==> config.mk <==
export PLATFORM = asap7
export DESIGN_NAME = i2s_master_tx
export DESIGN_NICKNAME = d
export VERILOG_FILES = /design/src/rtl/i2s_master_tx.sv
export SDC_FILE = /design/constraint.sdc
export NUM_CORES = 1
export LEC_CHECK = 0
export BUFFER_PORTS_ARGS = -buffer_cell BUFx2_ASAP7_75t_R
export CORE_ASPECT_RATIO = 1.1
export CORE_MARGIN = 2
export CORE_UTILIZATION = 30
export CORNER = TC
export DETAILED_ROUTE_END_ITERATION = 7
export PLACE_DENSITY = 0.47
export SYNTH_ARGS = -nofsm -noshare
export SYNTH_HDL_FRONTEND = slang
export SYNTH_SLANG_ARGS = --single-unit
==> constraint.sdc <==
# times in ps, capacitances in fF
create_clock -name clk -period 460 [get_ports clk]
set_input_delay 0 -clock clk [delete_from_list [all_inputs] [get_ports clk]]
set_output_delay 0 -clock clk [all_outputs]
set_load 2 [all_outputs]
==> src/rtl/i2s_master_tx.sv <==
// ============================================================================
// i2s_master_tx
// ----------------------------------------------------------------------------
// I2S master transmitter. It takes 24-bit left/right sample pairs through a
// one-deep holding register. It generates the bit clock (I2S_sclk) and the word
// select (I2S_ws), and shifts every pair out MSB-first in standard I2S format.
// Each channel's MSB goes out one sclk after the ws transition. The outputs
// connect pin-for-pin to the I2S_Slave receiver.
//
// Frame structure (64 sclk slots, sclk period = 2^DIV_W clk):
//   slot  0      : 0 (I2S one-bit delay after ws falls)
//   slots 1..24  : left sample, MSB first         (ws = 0 for slots 0..31)
//   slots 25..31 : 0
//   slot  32     : 0 (I2S one-bit delay after ws rises)
//   slots 33..56 : right sample, MSB first        (ws = 1 for slots 32..63)
//   slots 57..63 : 0
//
// Optional feature macro:
//   I2S_TX_MUTE_ON_UNDERRUN_EN
//     defined     : a frame that loads with an empty holding register sends
//                   L = R = 0.
//     not defined : such a frame resends the last loaded pair. The holding
//                   registers keep their contents, so that pair is still
//                   available.
//   The underrun pulse is generated in both builds.
//
// Ports:
//   clk        in   system clock, every flop on its rising edge
//   rst_n      in   synchronous, active-low reset
//   lft_smpl   in   24-bit signed left sample
//   rght_smpl  in   24-bit signed right sample
//   wrt_smpl   in   1-cycle strobe capturing lft_smpl/rght_smpl
//   I2S_sclk   out  bit clock, 50 % duty (registered div_cnt MSB)
//   I2S_ws     out  word select, 0 = left, 1 = right
//   I2S_data   out  serial data, changes on the sclk falling edge
//   smpl_req   out  1-cycle pulse after each frame load (request next pair)
//   hold_full  out  holding register contains an unsent pair
//   underrun   out  1-cycle pulse after a frame load that found hold_full=0
// ============================================================================
module i2s_master_tx #(
    parameter int DIV_W = 5
) (
    input  logic               clk,
    input  logic               rst_n,
    input  logic signed [23:0] lft_smpl,
    input  logic signed [23:0] rght_smpl,
    input  logic               wrt_smpl,
    output logic               I2S_sclk,
    output logic               I2S_ws,
    output logic               I2S_data,
    output logic               smpl_req,
    output logic               hold_full,
    output logic               underrun
);

    localparam int DATA_W  = 24;
    localparam int SLOT_W  = 32;
    localparam int FRAME_W = 2 * SLOT_W;
    // Zero bits that follow each sample inside its 32-slot half frame.
    localparam int PAD_W   = SLOT_W - 1 - DATA_W;
    localparam int BIT_W   = 6;

    localparam logic [DIV_W-1:0] DIV_ONE = DIV_W'(1);
    localparam logic [BIT_W-1:0] BIT_ONE = BIT_W'(1);
    localparam logic [BIT_W-1:0] BIT_MAX = '1;

    // ------------------------------------------------------------------------
    // Assemble the 64-bit frame image in transmit order (bit 63 goes first).
    // ------------------------------------------------------------------------
    function automatic logic [FRAME_W-1:0] build_frame(
        input logic signed [DATA_W-1:0] l,
        input logic signed [DATA_W-1:0] r
    );
        build_frame = {1'b0, l, {PAD_W{1'b0}}, 1'b0, r, {PAD_W{1'b0}}};
    endfunction

    // ------------------------------------------------------------------------
    // State
    // ------------------------------------------------------------------------
    logic        [DIV_W-1:0]   div_cnt_q,   div_cnt_d;
    logic        [BIT_W-1:0]   bit_cnt_q,   bit_cnt_d;
    logic                      sclk_q,      sclk_d;
    logic                      ws_q,        ws_d;
    logic        [FRAME_W-1:0] shift_q,     shift_d;
    logic signed [DATA_W-1:0]  hold_l_q,    hold_l_d;
    logic signed [DATA_W-1:0]  hold_r_q,    hold_r_d;
    logic                      hold_full_q, hold_full_d;
    logic                      smpl_req_q,  smpl_req_d;
    logic                      underrun_q,  underrun_d;

    logic                      fall_edge;
    logic                      frame_load;
    logic signed [DATA_W-1:0]  load_l;
    logic signed [DATA_W-1:0]  load_r;

    // ------------------------------------------------------------------------
    // Bit-clock timing
    // ------------------------------------------------------------------------
    always_comb begin
        // The sclk falling edge is the clk edge on which div_cnt wraps to 0.
        fall_edge  = &div_cnt_q;
        // The frame load is the falling edge on which bit_cnt wraps 63 -> 0.
        frame_load = fall_edge && (bit_cnt_q == BIT_MAX);

        div_cnt_d  = div_cnt_q + DIV_ONE;
        // sclk follows the counter MSB without lag. It is low for the first
        // half period, so the falling edge lines up with the counter wrap.
        sclk_d     = div_cnt_d[DIV_W-1];

        bit_cnt_d  = bit_cnt_q;
        ws_d       = ws_q;
        if (fall_edge) begin
            bit_cnt_d = bit_cnt_q + BIT_ONE;
            ws_d      = bit_cnt_d[BIT_W-1];
        end
    end

    // ------------------------------------------------------------------------
    // Pair selected for the next frame
    // ------------------------------------------------------------------------
    always_comb begin
        load_l = hold_l_q;
        load_r = hold_r_q;
`ifdef I2S_TX_MUTE_ON_UNDERRUN_EN
        if (!hold_full_q) begin
            load_l = '0;
            load_r = '0;
        end
`endif
    end

    // ------------------------------------------------------------------------
    // Shift register and holding register
    // ------------------------------------------------------------------------
    always_comb begin
        shift_d = shift_q;
        if (frame_load) begin
            shift_d = build_frame(load_l, load_r);
        end else if (fall_edge) begin
            shift_d = {shift_q[FRAME_W-2:0], 1'b0};
        end

        hold_l_d    = hold_l_q;
        hold_r_d    = hold_r_q;
        hold_full_d = hold_full_q;
        if (frame_load) begin
            hold_full_d = 1'b0;
        end
        // A write takes priority over the load's clear. The load above has
        // already used the old contents. The new pair waits for the next frame.
        if (wrt_smpl) begin
            hold_l_d    = lft_smpl;
            hold_r_d    = rght_smpl;
            hold_full_d = 1'b1;
        end

        smpl_req_d = frame_load;
        underrun_d = frame_load && !hold_full_q;
    end

    // ------------------------------------------------------------------------
    // Registers
    // ------------------------------------------------------------------------
    always_ff @(posedge clk) begin
        if (!rst_n) begin
            // bit_cnt starts at 63, so the first falling edge is a frame load.
            div_cnt_q   <= '0;
            bit_cnt_q   <= BIT_MAX;
            sclk_q      <= 1'b0;
            ws_q        <= 1'b1;
            shift_q     <= '0;
            hold_l_q    <= '0;
            hold_r_q    <= '0;
            hold_full_q <= 1'b0;
            smpl_req_q  <= 1'b0;
            underrun_q  <= 1'b0;
        end else begin
            div_cnt_q   <= div_cnt_d;
            bit_cnt_q   <= bit_cnt_d;
            sclk_q      <= sclk_d;
            ws_q        <= ws_d;
            shift_q     <= shift_d;
            hold_l_q    <= hold_l_d;
            hold_r_q    <= hold_r_d;
            hold_full_q <= hold_full_d;
            smpl_req_q  <= smpl_req_d;
            underrun_q  <= underrun_d;
        end
    end

    // ------------------------------------------------------------------------
    // Outputs
    // ------------------------------------------------------------------------
    assign I2S_sclk  = sclk_q;
    assign I2S_ws    = ws_q;
    assign I2S_data  = shift_q[FRAME_W-1];
    assign smpl_req  = smpl_req_q;
    assign hold_full = hold_full_q;
    assign underrun  = underrun_q;

endmodule

== Yosys cells after proc, flatten, opt, wreduce, memory -nomap -nowiden ==
Cells that the tools add are included.
Widths: inputs -> output; s select.

* Muxes and demuxes: 4
* Bitwise operators: 1
* Add/sub/neg operators: 2
* Equal/unequal tests: 1
* Reduce and logical (&&, ||, !) cells: 7

{| class="wikitable"
|+ Operators by type and width
! operator !! number
|-
| $mux 63 || 2
|-
| $add 6x1->6 const B || 1
|-
| $eq 6x6->1 const B || 1
|-
| $add 5x1->5 const B || 1
|-
| $reduce_and 5->1 || 1
|-
| $reduce_bool 2->1 || 2
|-
| $logic_and 1x1->1 || 2
|-
| $mux 1 || 2
|-
| $reduce_or 2->1 || 1
|-
| $logic_not 1->1 || 1
|-
| $not 1->1 || 1
|}

* Register bits after elaboration: 121
* Logic and storage cells: 26
* Bits of input ports: 51
* Output and inout port bits: 6

== Depth between registers and ports, before layout ==
Gate-level depths: netlist (run 1).

* Depth after elaboration: 4
* Depth in mapped cells: 6
* Depth with buffers taken out: 3

== Worst setup path before layout (run 1) ==
OpenSTA, ideal clock, no wires.

* Path type: flip-flop to flip-flop
* Start point: reg bit_cnt_q[2]
* End point: reg shift_q[10]
* Arrival: 220.8 ps
* Stages on the path, launching flop included: 7
* Period minus slack after synthesis: 241.3 ps
* Slack: 218.7 ps
* Data required time: 439.5 ps
* Path buffers: 3
* Cell sequence: DFFHQNx1 OR4x1 BUFx3 BUFx6f BUFx3 OAI21x1 AO32x1

* Word-level cells in the longest chain between the ends: 3
* Elaborated cells between the ends (all ways): 4

{| class="wikitable"
|+ Ends and longest elaborated chain
! element !! RTL line !! source
|-
| start, declared || 81 || <nowiki>logic [BIT_W-1:0] bit_cnt_q, bit_cnt_d;</nowiki>
|-
| start signal, assigned || 179 || <nowiki>bit_cnt_q <= bit_cnt_d;</nowiki>
|-
| $eq 6x6->1 * || 103 || <nowiki>frame_load = fall_edge && (bit_cnt_q == BIT_MAX);</nowiki>
|-
| $logic_and 1x1->1 * || 103 ||
|-
| $mux 63 / $reduce_bool 2->1 (equally long branches) || - ||
|-
| end signal, assigned || 182 || <nowiki>shift_q <= shift_d;</nowiki>
|-
| end, declared || 84 || <nowiki>logic [FRAME_W-1:0] shift_q, shift_d;</nowiki>
|}

Mark *: on every way between the ends. The rest lies on a longest branch, timed or not.
A chain may end at the register's enable or synchronous reset.

== Final worst setup path (run 1) ==
* Start point: reg bit_cnt_q[2]
* End point: reg shift_q[44]

Same word-level chain as after synthesis.

==> reports/results.tsv, run 1 <==
metric	value	unit
antenna-violating nets left	0	
worst slew pin tran	292	ps
Post-Route WL	1450	µm
status	finished, final reports clean	
worst vdd ir	3150	µV
startpoint types	flop	
Worst Setup EP	shift_q[44]	
area leader, netlist	DFFHQNx1	
Die Area	404	µm²
Tot Pwr	0.759	mW
clock slew at reported path FFs	14	ps
postcts setup bufs	0	
Reg-to-Reg End	shift_q[44]	
Hold Path Class	input port to flop	
core area	252	µm²
data required time of the worst path	535	ps
Pwr Density	7750	mW/mm²
vias per cell	6.05	
Remaining DRCs	0	
XOR/XNOR Fraction of Synth Area	0.413	%
CP Class	flop to flop	
htree depth	4	
final worst path period share	73.4	%
Avg Inst Size Synth	0.124	µm²
Yosys warning count	1	
Fmax	2960	MHz
stages on the worst setup path	4	
internal power	0.599	mW
Clock Latency Late Sink	83	ps
CTS max path bufs	2	
RSZ-0062 raised after global routing	no	
nets	849	
cell family with most CP delay	simple AND/OR/NAND/NOR gates	
Most used DFF post-synth	DFFHQNx1	
Post-CTS Resized	0	
vias after detailed routing	5644	
max incr delay on CP	74	ps
Sum Neg Setup Slack	0	ps
Seq pwr share	42.3	%
Yosys reg bits	119	
gr usage total	4.50	%
cts bufs inserted	17	
synthesized area	77.6	µm²
Slew Viols, Final	0	
Tmin final	338	ps
DP Area	81.9	µm²
first-pass GRT wire length	2410	µm
CTS tree	built	
count of final hold-check violations	0	
CP cell instances	OR4x1, BUFx6f, OR3x1, AO32x1	
Die H	20.9	µm
synth unique cells	26	
RR Startpoint	bit_cnt_q[2]	
largest family of logic cells by synthesized area	compound AO/OA/AOI/OAI gates	
vias in the first global route	5235	
slowest CP cell	DFFHQNx1	
IO Port Bufs	56	
crit end category	flop	
ant diodes	0	
clk_skew	5.17	ps
layout cell share with drive strength beyond 1	37.9	%
Slew headroom	8.85	%
R2R setup slack	122	ps
DRT Pass-1 Iters	4	
clock share of power	48.5	%
switching share of total power	21.0	%
worst r2r path cells	4	
gr ovfl total	0	
CP startpoint	bit_cnt_q[2]	
Setup Viol. Count Final	0	
Area Overhead vs Synth	26.1	%
Net Sw Power	0.159	mW
Max Cap Viol	0	
syn_nets	676	
CP max FO	97	
fin area	97.9	µm²
# IOs	57	
hpwl dp	896	µm
FFs w/ async S/R, synth	0	%
largest cells by area after synthesis	DFFHQNx1 45%, INVx1 8.5%, OAI21x1 7.8%	
Root Driver	BUFx4	
Critical Path AT	412	ps
drt wl/cell	1.56	µm
fin util	38.9	%
top cell type's share of synthesized area	44.7	%
most instantiated cells after synthesis	151 x INVx1, 119 x DFFHQNx1, 54 x NAND2x1, 52 x OAI21x1, 50 x OR3x1	
Lkg Pwr	92.3	nW
largest net degree at the start of global routing	98	
fraction of the mapped netlist area in simple logic gates	15.8	%
CP bufs+invs	1	
post-synthesis adder-cell area fraction	0	%
die width	19.3	µm
row cnt	61	
# clock sinks	119	
combinational share of power	9.2	%
sequential-to-total area share from yosys stat	44.7	%
most frequent cell after synthesis	INVx1	
Initial Utilization	30.8	%
cell count after synthesis	625	
Compound-Gate Fraction of Synth Area	25.0	%
hold buffer count at cts	142	
Final GP Congestion	0.506	
initial drt markers	163	
through the flow:
step                std cells  hold WS (ps)  setup slack (ps)
detailed placement        759          52.4               153
finish                    933          2.53               122
floorplan                 625          24.2               219
global route              933          1.17               135
CTS                       933          1.19               147
global placement          759          52.1               155
placed cells by master (no fill, tap or decap), types with 6 or more instances in the layout:
cell type	Yosys	routed
OA211x2	49	49
DFFHQNx1	119	119
OR2x2	11	11
BUFx2	39	200
AO32x1	48	48
OAI21x1	52	52
BUFx3	8	6
NOR2x1	6	6
OAI22x1	9	9
NAND2x1	54	54
BUFx10	0	19
OR3x1	50	50
INVx1	151	151
routing by layer:
metal  GRT usage [%]  up-vias  wire length (µm)
M1                 -     2417                 -
M2              10.1     2993               617
M3              8.36      185               680
M4              1.83       49                97
M5              1.79        0                58
M6                 0        0                 0
M7                 0        -                 0
registers in the layout (all words and copies together) (netlist names):
signal and cells:
hold_l_q 24, hold_r_q 24, smpl_req 1, div_cnt_q 5
bit_cnt_q 6, underrun 1, hold_full 1, shift_q 57
worst reg2reg max path, stage delays in order, from the launching register on:
cell and delay [ps]:
DFFHQNx1 74, OR4x1 48, BUFx6f 35, OR3x1 141
AO32x1 32
logic make-up (layout without fill, tap and decap cells):
group                  count (synthesis)  count (layout)
XOR/XNOR                               2               2
buffers and inverters                203             389
AND/OR/NAND/NOR                      137             137
flip-flops                           119             119
AO/OA/AOI/OAI                        164             164
how the worst min path moves through the flow:
stage	start	slack, ps	end	depth (start not counted)
floorplan	rst_n	24	bit_cnt_q[0]	2
global placement	lft_smpl[0]	52	hold_l_q[0]	4
detailed placement	rght_smpl[1]	52	hold_r_q[1]	4
CTS	lft_smpl[23]	1	hold_l_q[23]	6
global route	rght_smpl[0]	1	hold_r_q[0]	6
finish	lft_smpl[23]	3	hold_l_q[23]	6
power by group through the flow:
stage               logic [mW]  registers, mW  clock network, mW
floorplan               0.0408          0.329                  0
global placement        0.0501          0.329                  0
detailed placement      0.0504          0.329                  0
CTS                     0.0704          0.321              0.373
global route            0.0743          0.321              0.383
finish                  0.0700          0.321              0.368
final cells by class:
class	instances	area, µm²
Clock buffer	29	5.45
Clock inverter	3	0.219
Fill cell	1247	154
Inverter	151	6.60
Multi-Input combinational cell	303	32.0
Sequential cell	119	34.7
Tap cell	122	3.56
Timing Repair Buffer	206	15.4
(Power assumes the default switching activity.)
==> inputs of run 2 (changes only) <==
ABC_AREA = 1   (was default)
clock period = 320 ps   (was 460 ps; I/O delays follow)
==> reports/results.tsv, run 2 <==
metric	value	unit	change
# clock sinks	119		unchanged
crit end category	flop		
vias per cell	5.47		-9.6%
FFs w/ async S/R, synth	0	%	unchanged
Yosys warning count	1		unchanged
CP Class	flop to flop		
Critical Path AT	337	ps	-75 ps
CP max FO	46		-53%
status	finished, final reports clean		
setup slack after layout	50.9	ps	-71.5 ps
Hold Path Class	input port to flop		
synth unique cells	22		-15%
area leader, netlist	DFFHQNx1		
Area Overhead vs Synth	32.3	%	
top cell type's share of synthesized area	42.6	%	-2.1 points
commonest non-fill, non-tap cell in the layout	BUFx2		
most instantiated cells after synthesis	199 x NAND2x1, 119 x DFFHQNx1, 73 x NOR2x1, 67 x INVx1, 58 x OAI21x1		
Post-Route WL	1550	µm	+6.9%
syn_nets	689		+1.9%
synthesized area	81.5	µm²	+5.0%
Yosys reg bits	119		unchanged
row cnt	63		+3.3%
DR WL M4	78	µm	-20%
Slew Viols, Final	0		unchanged
nets	934		+10%
Min Hold Slack	7.66	ps	+5.12 ps
Most used DFF post-synth	DFFHQNx1		
GRT busiest layer	M2		
count of final hold-check violations	0		unchanged
largest net degree at the start of global routing	47		-52%
worst hold start	lft_smpl[4]		
Root Driver	BUFx4		
hold path cells	6		unchanged
commonest non-fill, non-tap cells in the layout	254 x BUFx2, 199 x NAND2x1, 119 x DFFHQNx1		
first-pass GRT wire length	2570	µm	+6.7%
Slew headroom	52.2	%	+43 points
most frequent cell after synthesis	NAND2x1		
CP cell instances	NOR2x2, NAND2x2, NOR2x2, BUFx10, NAND2x2, INVx2, NOR2x1		
initial drt markers	129		-21%
startpoint types	flop		
Final GP Congestion	0.512		+1.1%
Remaining DRCs	0		unchanged
clk_skew	5.27	ps	+0.102 ps
worst vdd ir	3480	µV	+11%
core area	266	µm²	+5.8%
Max Cap Viol	0		unchanged
clock slew at reported path FFs	15	ps	about the same
drt wl/cell	1.52	µm	-2.4%
Fmax	3720	MHz	+25%
sequential-to-total area share from yosys stat	42.6	%	-2.1 points
Initial Utilization	30.6	%	-0.25 points
gr usage total	4.61	%	+0.11 points
Sum Neg Setup Slack	0	ps	unchanged
RSZ-0062 raised after global routing	no		
CTS tree	built		
Pwr Density	11000	mW/mm²	+41%
vias after detailed routing	5591		-0.94%
GR Util M2	10.6	%	+0.50 points
htree depth	4		unchanged
biggest regs	shift_q (57), hold_l_q (24), hold_r_q (24)		
Lkg Pwr	101	nW	+9.2%
CTS max path bufs	2		unchanged
routed length on M2	708	µm	+15%
cts bufs inserted	17		unchanged
Tot Pwr	1.18	mW	+56%
antenna-violating nets left	0		unchanged
register with the most flip-flops	shift_q		
pre-CTS setup slack	60.9	ps	-91.8 ps
gr ovfl total	0		unchanged
postcts setup bufs	0		unchanged
max incr delay on CP	67	ps	-7 ps
ant diodes	0		unchanged
vias in the first global route	5604		+7.0%
RR Startpoint	bit_cnt_q[0]		
hpwl dp	979	µm	+9.2%
M3 WL	723	µm	+6.3%
data required time of the worst path	388	ps	-147 ps
# IOs	57		unchanged
final worst path period share	84.1	%	+11 points
DRT Pass-1 Iters	4		unchanged
R2R setup slack	51	ps	-72 ps
Die Area	420	µm²	+4.0%
Setup Viol. Count Final	0		unchanged
worst r2r path cells	7		+3
largest cells by area after synthesis	DFFHQNx1 43%, NAND2x1 21%, OAI21x1 8.3%		
Clock Latency Late Sink	83	ps	about the same
slowest CP cell	DFFHQNx1		
Tmin final	269	ps	-68.5 ps
Avg Inst Size Synth	0.128	µm²	+2.8%
M4 Use GR	1.77	%	-0.060 points
worst slew pin tran	153	ps	-139 ps
cell count after synthesis	638		+2.1%
IO Port Bufs	56		unchanged
die width	19.7	µm	+1.9%
Reg-to-Reg End	bit_cnt_q[5]		
Die H	21.3	µm	+2.0%
Hold EP	hold_l_q[4]		
M3 Use GR	8.72	%	+0.36 points
layout cell share with drive strength beyond 1	41.3	%	+3.4 points
max reg flops	57		unchanged
## run 2: repair_timing
action	4_1_cts	5_1_grt
gates resized for setup	0	0
hold buffers	166	31
endpoints found under the hold margin	59	31
## run 2: worst max-delay path: cells and delay by family (launching register included)
kind	cells	cell delay, ps
flip-flops	1	67
AND/OR/NAND/NOR	5	118
buffers and inverters	2	49
## run 2: metal layers
layer  vias up  part of all wire [%]
M1        2475                     -
M2        2980                    46
M3         105                    47
M4          31                   5.0
M5           0                   2.8
M6           0                     0
M7           -                     0
## run 2: where the power goes
part,internal (mW),leakage (nW),total [mW],switching [mW]
clock network,0.411,9.80,0.605,0.194
logic,0.0657,64.6,0.108,0.0420
registers,0.456,26.4,0.468,0.0123
total,0.933,101,1.18,0.248
## run 2: worst max-delay path by stage
stage / from / end / slack (ps)
finish: bit_cnt_q[0] / bit_cnt_q[5] / 51
floorplan: div_cnt_q[0] / div_cnt_q[4] / 85
CTS: bit_cnt_q[0] / bit_cnt_q[5] / 63
detailed placement: div_cnt_q[0] / shift_q[32] / 61
global placement: bit_cnt_q[5] / bit_cnt_q[5] / 64
global route: bit_cnt_q[0] / bit_cnt_q[5] / 37
## run 2: cell families after synthesis
group | share of synthesized area (%)
flops | 42.6
buf+inv | 8.46
simple gates | 32.4
xor+xnor | 0.394
compound gates | 16.2
## run 2: layout make-up
type / instances / area, µm²
clock buffer: 28 / 6.21
tap: 126 / 3.67
sequential: 119 / 34.7
timing repair buffer: 265 / 19.9
inverter: 69 / 3.08
fill: 1339 / 159
multi-input combinational: 411 / 39.9
clock inverter: 4 / 0.365
## run 2: metrics by stage
stage          area, µm²  std cells  util [%]
2_1_floorplan       81.5        638         -
3_3_place_gp        86.9        793      32.6
3_5_place_dp        86.9        793      32.6
4_1_cts              106        991      39.6
5_1_grt              108       1022      40.5
6_report             108       1022      40.5
==> inputs of run 3 (changes only) <==
ABC_AREA = 0   (was 1)
clock period = 275 ps   (was 320 ps; I/O delays follow)
==> reports/results.tsv, run 3 (same netlist as run 1, synthesis figures left out) <==
metric	value	unit	change
gr ovfl total	0		unchanged
CP Class	flop to flop		
row cnt	61		-3.2%
slowest CP cell	DFFHQNx1		
CP bufs+invs	1		-1
Clock Latency Late Sink	82	ps	about the same
Slew Viols, Final	0		unchanged
count of final hold-check violations	0		unchanged
Final GP Congestion	0.518		+1.3%
cell family with most CP delay	simple AND/OR/NAND/NOR gates		
initial drt markers	71		-45%
status	finished, final reports clean		
CP max FO	49		+6.5%
fin util	39.9	%	-0.55 points
gr usage total	4.65	%	+0.038 points
clk_skew	5.19	ps	-0.0874 ps
cts bufs inserted	17		unchanged
commonest non-fill, non-tap cell in the layout	BUFx2		
RSZ-0062 raised after global routing	no		
vias after detailed routing	5786		+3.5%
startpoint types	flop		
data required time of the worst path	349	ps	-39 ps
worst vdd ir	3610	µV	+3.6%
commonest non-fill, non-tap cells in the layout	230 x BUFx2, 151 x INVx1, 119 x DFFHQNx1		
Pwr Density	11900	mW/mm²	+8.9%
Area Overhead vs Synth	29.4	%	
Hold Path Class	input port to flop		
clock slew at reported path FFs	13	ps	-2 ps
crit end category	flop		
worst hold start	rst_n		
die width	19.3	µm	-1.9%
largest net degree at the start of global routing	50		+6.4%
vias in the first global route	5626		+0.39%
CP startpoint	bit_cnt_q[4]		
Post-CTS Resized	0		unchanged
Fmax	3790	MHz	+2.0%
Sum Neg Setup Slack	0	ps	unchanged
Setup Viol. Count Final	0		unchanged
CTS max path bufs	2		unchanged
CTS tree	built		
fin cells	971		-5.0%
Remaining DRCs	0		unchanged
Initial Utilization	30.8	%	+0.25 points
postcts setup bufs	0		unchanged
hpwl dp	943	µm	-3.7%
Die H	20.9	µm	-1.9%
vias per cell	5.96		+8.9%
max incr delay on CP	68	ps	about the same
max reg flops	57		unchanged
biggest regs	shift_q (57), hold_l_q (24), hold_r_q (24)		
Slew headroom	66.4	%	+14 points
IO Port Bufs	56		unchanged
antenna-violating nets left	0		unchanged
nets	890		-4.7%
placed cells	771		-2.8%
Critical Path AT	337	ps	about the same
# clock sinks	119		unchanged
drt wl/cell	1.53	µm	+0.51%
layout cell share with drive strength beyond 1	40.6	%	-0.66 points
first-pass GRT wire length	2500	µm	-3.0%
CP cell instances	OR4x1, BUFx6f, OR3x1, AO32x1		
RR Startpoint	bit_cnt_q[4]		
Root Driver	BUFx4		
Lkg Pwr	96.2	nW	-4.5%
htree depth	4		unchanged
core area	252	µm²	-5.5%
Post-Route WL	1480	µm	-4.5%
ant diodes	0		unchanged
Max Cap Viol	0		unchanged
Die Area	404	µm²	-3.8%
Tmin final	264	ps	-5.24 ps
# IOs	57		unchanged
register with the most flip-flops	shift_q		
final worst path period share	95.9	%	+12 points
worst slew pin tran	107	ps	-45.4 ps
DRT Pass-1 Iters	4		unchanged
-- run 3: cell types whose count changed in the layout (fill, tap and decap cells not counted), moves of 11 or more --
| cell | previous run | this run |
|---|---|---|
| INVx1 | 66 | 151 |
| OR3x1 | 1 | 50 |
| NOR2x1 | 73 | 6 |
| NAND2x1 | 199 | 54 |
| BUFx2 | 254 | 230 |
| AO32x1 | 0 | 48 |
| OR2x2 | 0 | 11 |
-- run 3: layout make-up --
cell class | instances | area [µm²]
clock buffer | 28 | 4.74
sequential | 119 | 34.7
tap | 122 | 3.56
multi-input combinational | 303 | 32.0
clock inverter | 1 | 0.0729
timing repair buffer | 247 | 18.8
fill | 1284 | 151
inverter | 151 | 6.60
-- run 3: path summary, 6_finish.rpt --
check,endpoint,slack (ps),depth (start not counted)
setup / recovery,shift_q[24],11,4
hold / removal,bit_cnt_q[5],4,5
setup reg to reg,shift_q[24],11,4
hold reg to reg,underrun,53,1
-- run 3: tightest hold or removal path, cell delays in order --
cell and delay (ps):
BUFx2 14, BUFx2 17, BUFx2 18, BUFx3 34
AOI22x1 14
-- run 3: repair_timing --
| item | CTS | global route |
|---|---|---|
| hold buffers | 165 | 6 |
| setup endpoints to repair | 0 | 0 |
| hold endpoints to repair | 63 | 15 |
-- run 3: power by group --
group / switching, mW / total [mW] / internal [mW]
clock network: 0.195 / 0.536 / 0.340
registers: 0.00473 / 0.536 / 0.531
logic: 0.0520 / 0.127 / 0.0754
-- run 3: metal layers --
layer | GRT usage, % | wire [µm]
M3 | 8.82 | 692
M2 | 10.1 | 621
M4 | 1.97 | 102
M6 | 0 | 0
M5 | 1.90 | 67
M7 | 0 | 0
-- run 3: through the flow --
step | setup WS [ps] | hold slack (ps) | instance area (µm²) | power, mW
floorplan | 33.7 | 24.2 | 77.6 | 0.619
global placement | 25.3 | 52.0 | 83.2 | 0.637
detailed placement | 23.2 | 52.4 | 83.2 | 0.637
CTS | 17.4 | -31.1 | 100 | 1.21
global route | 8.32 | 0.972 | 100 | 1.23
finish | 11.1 | 4.22 | 100 | 1.20
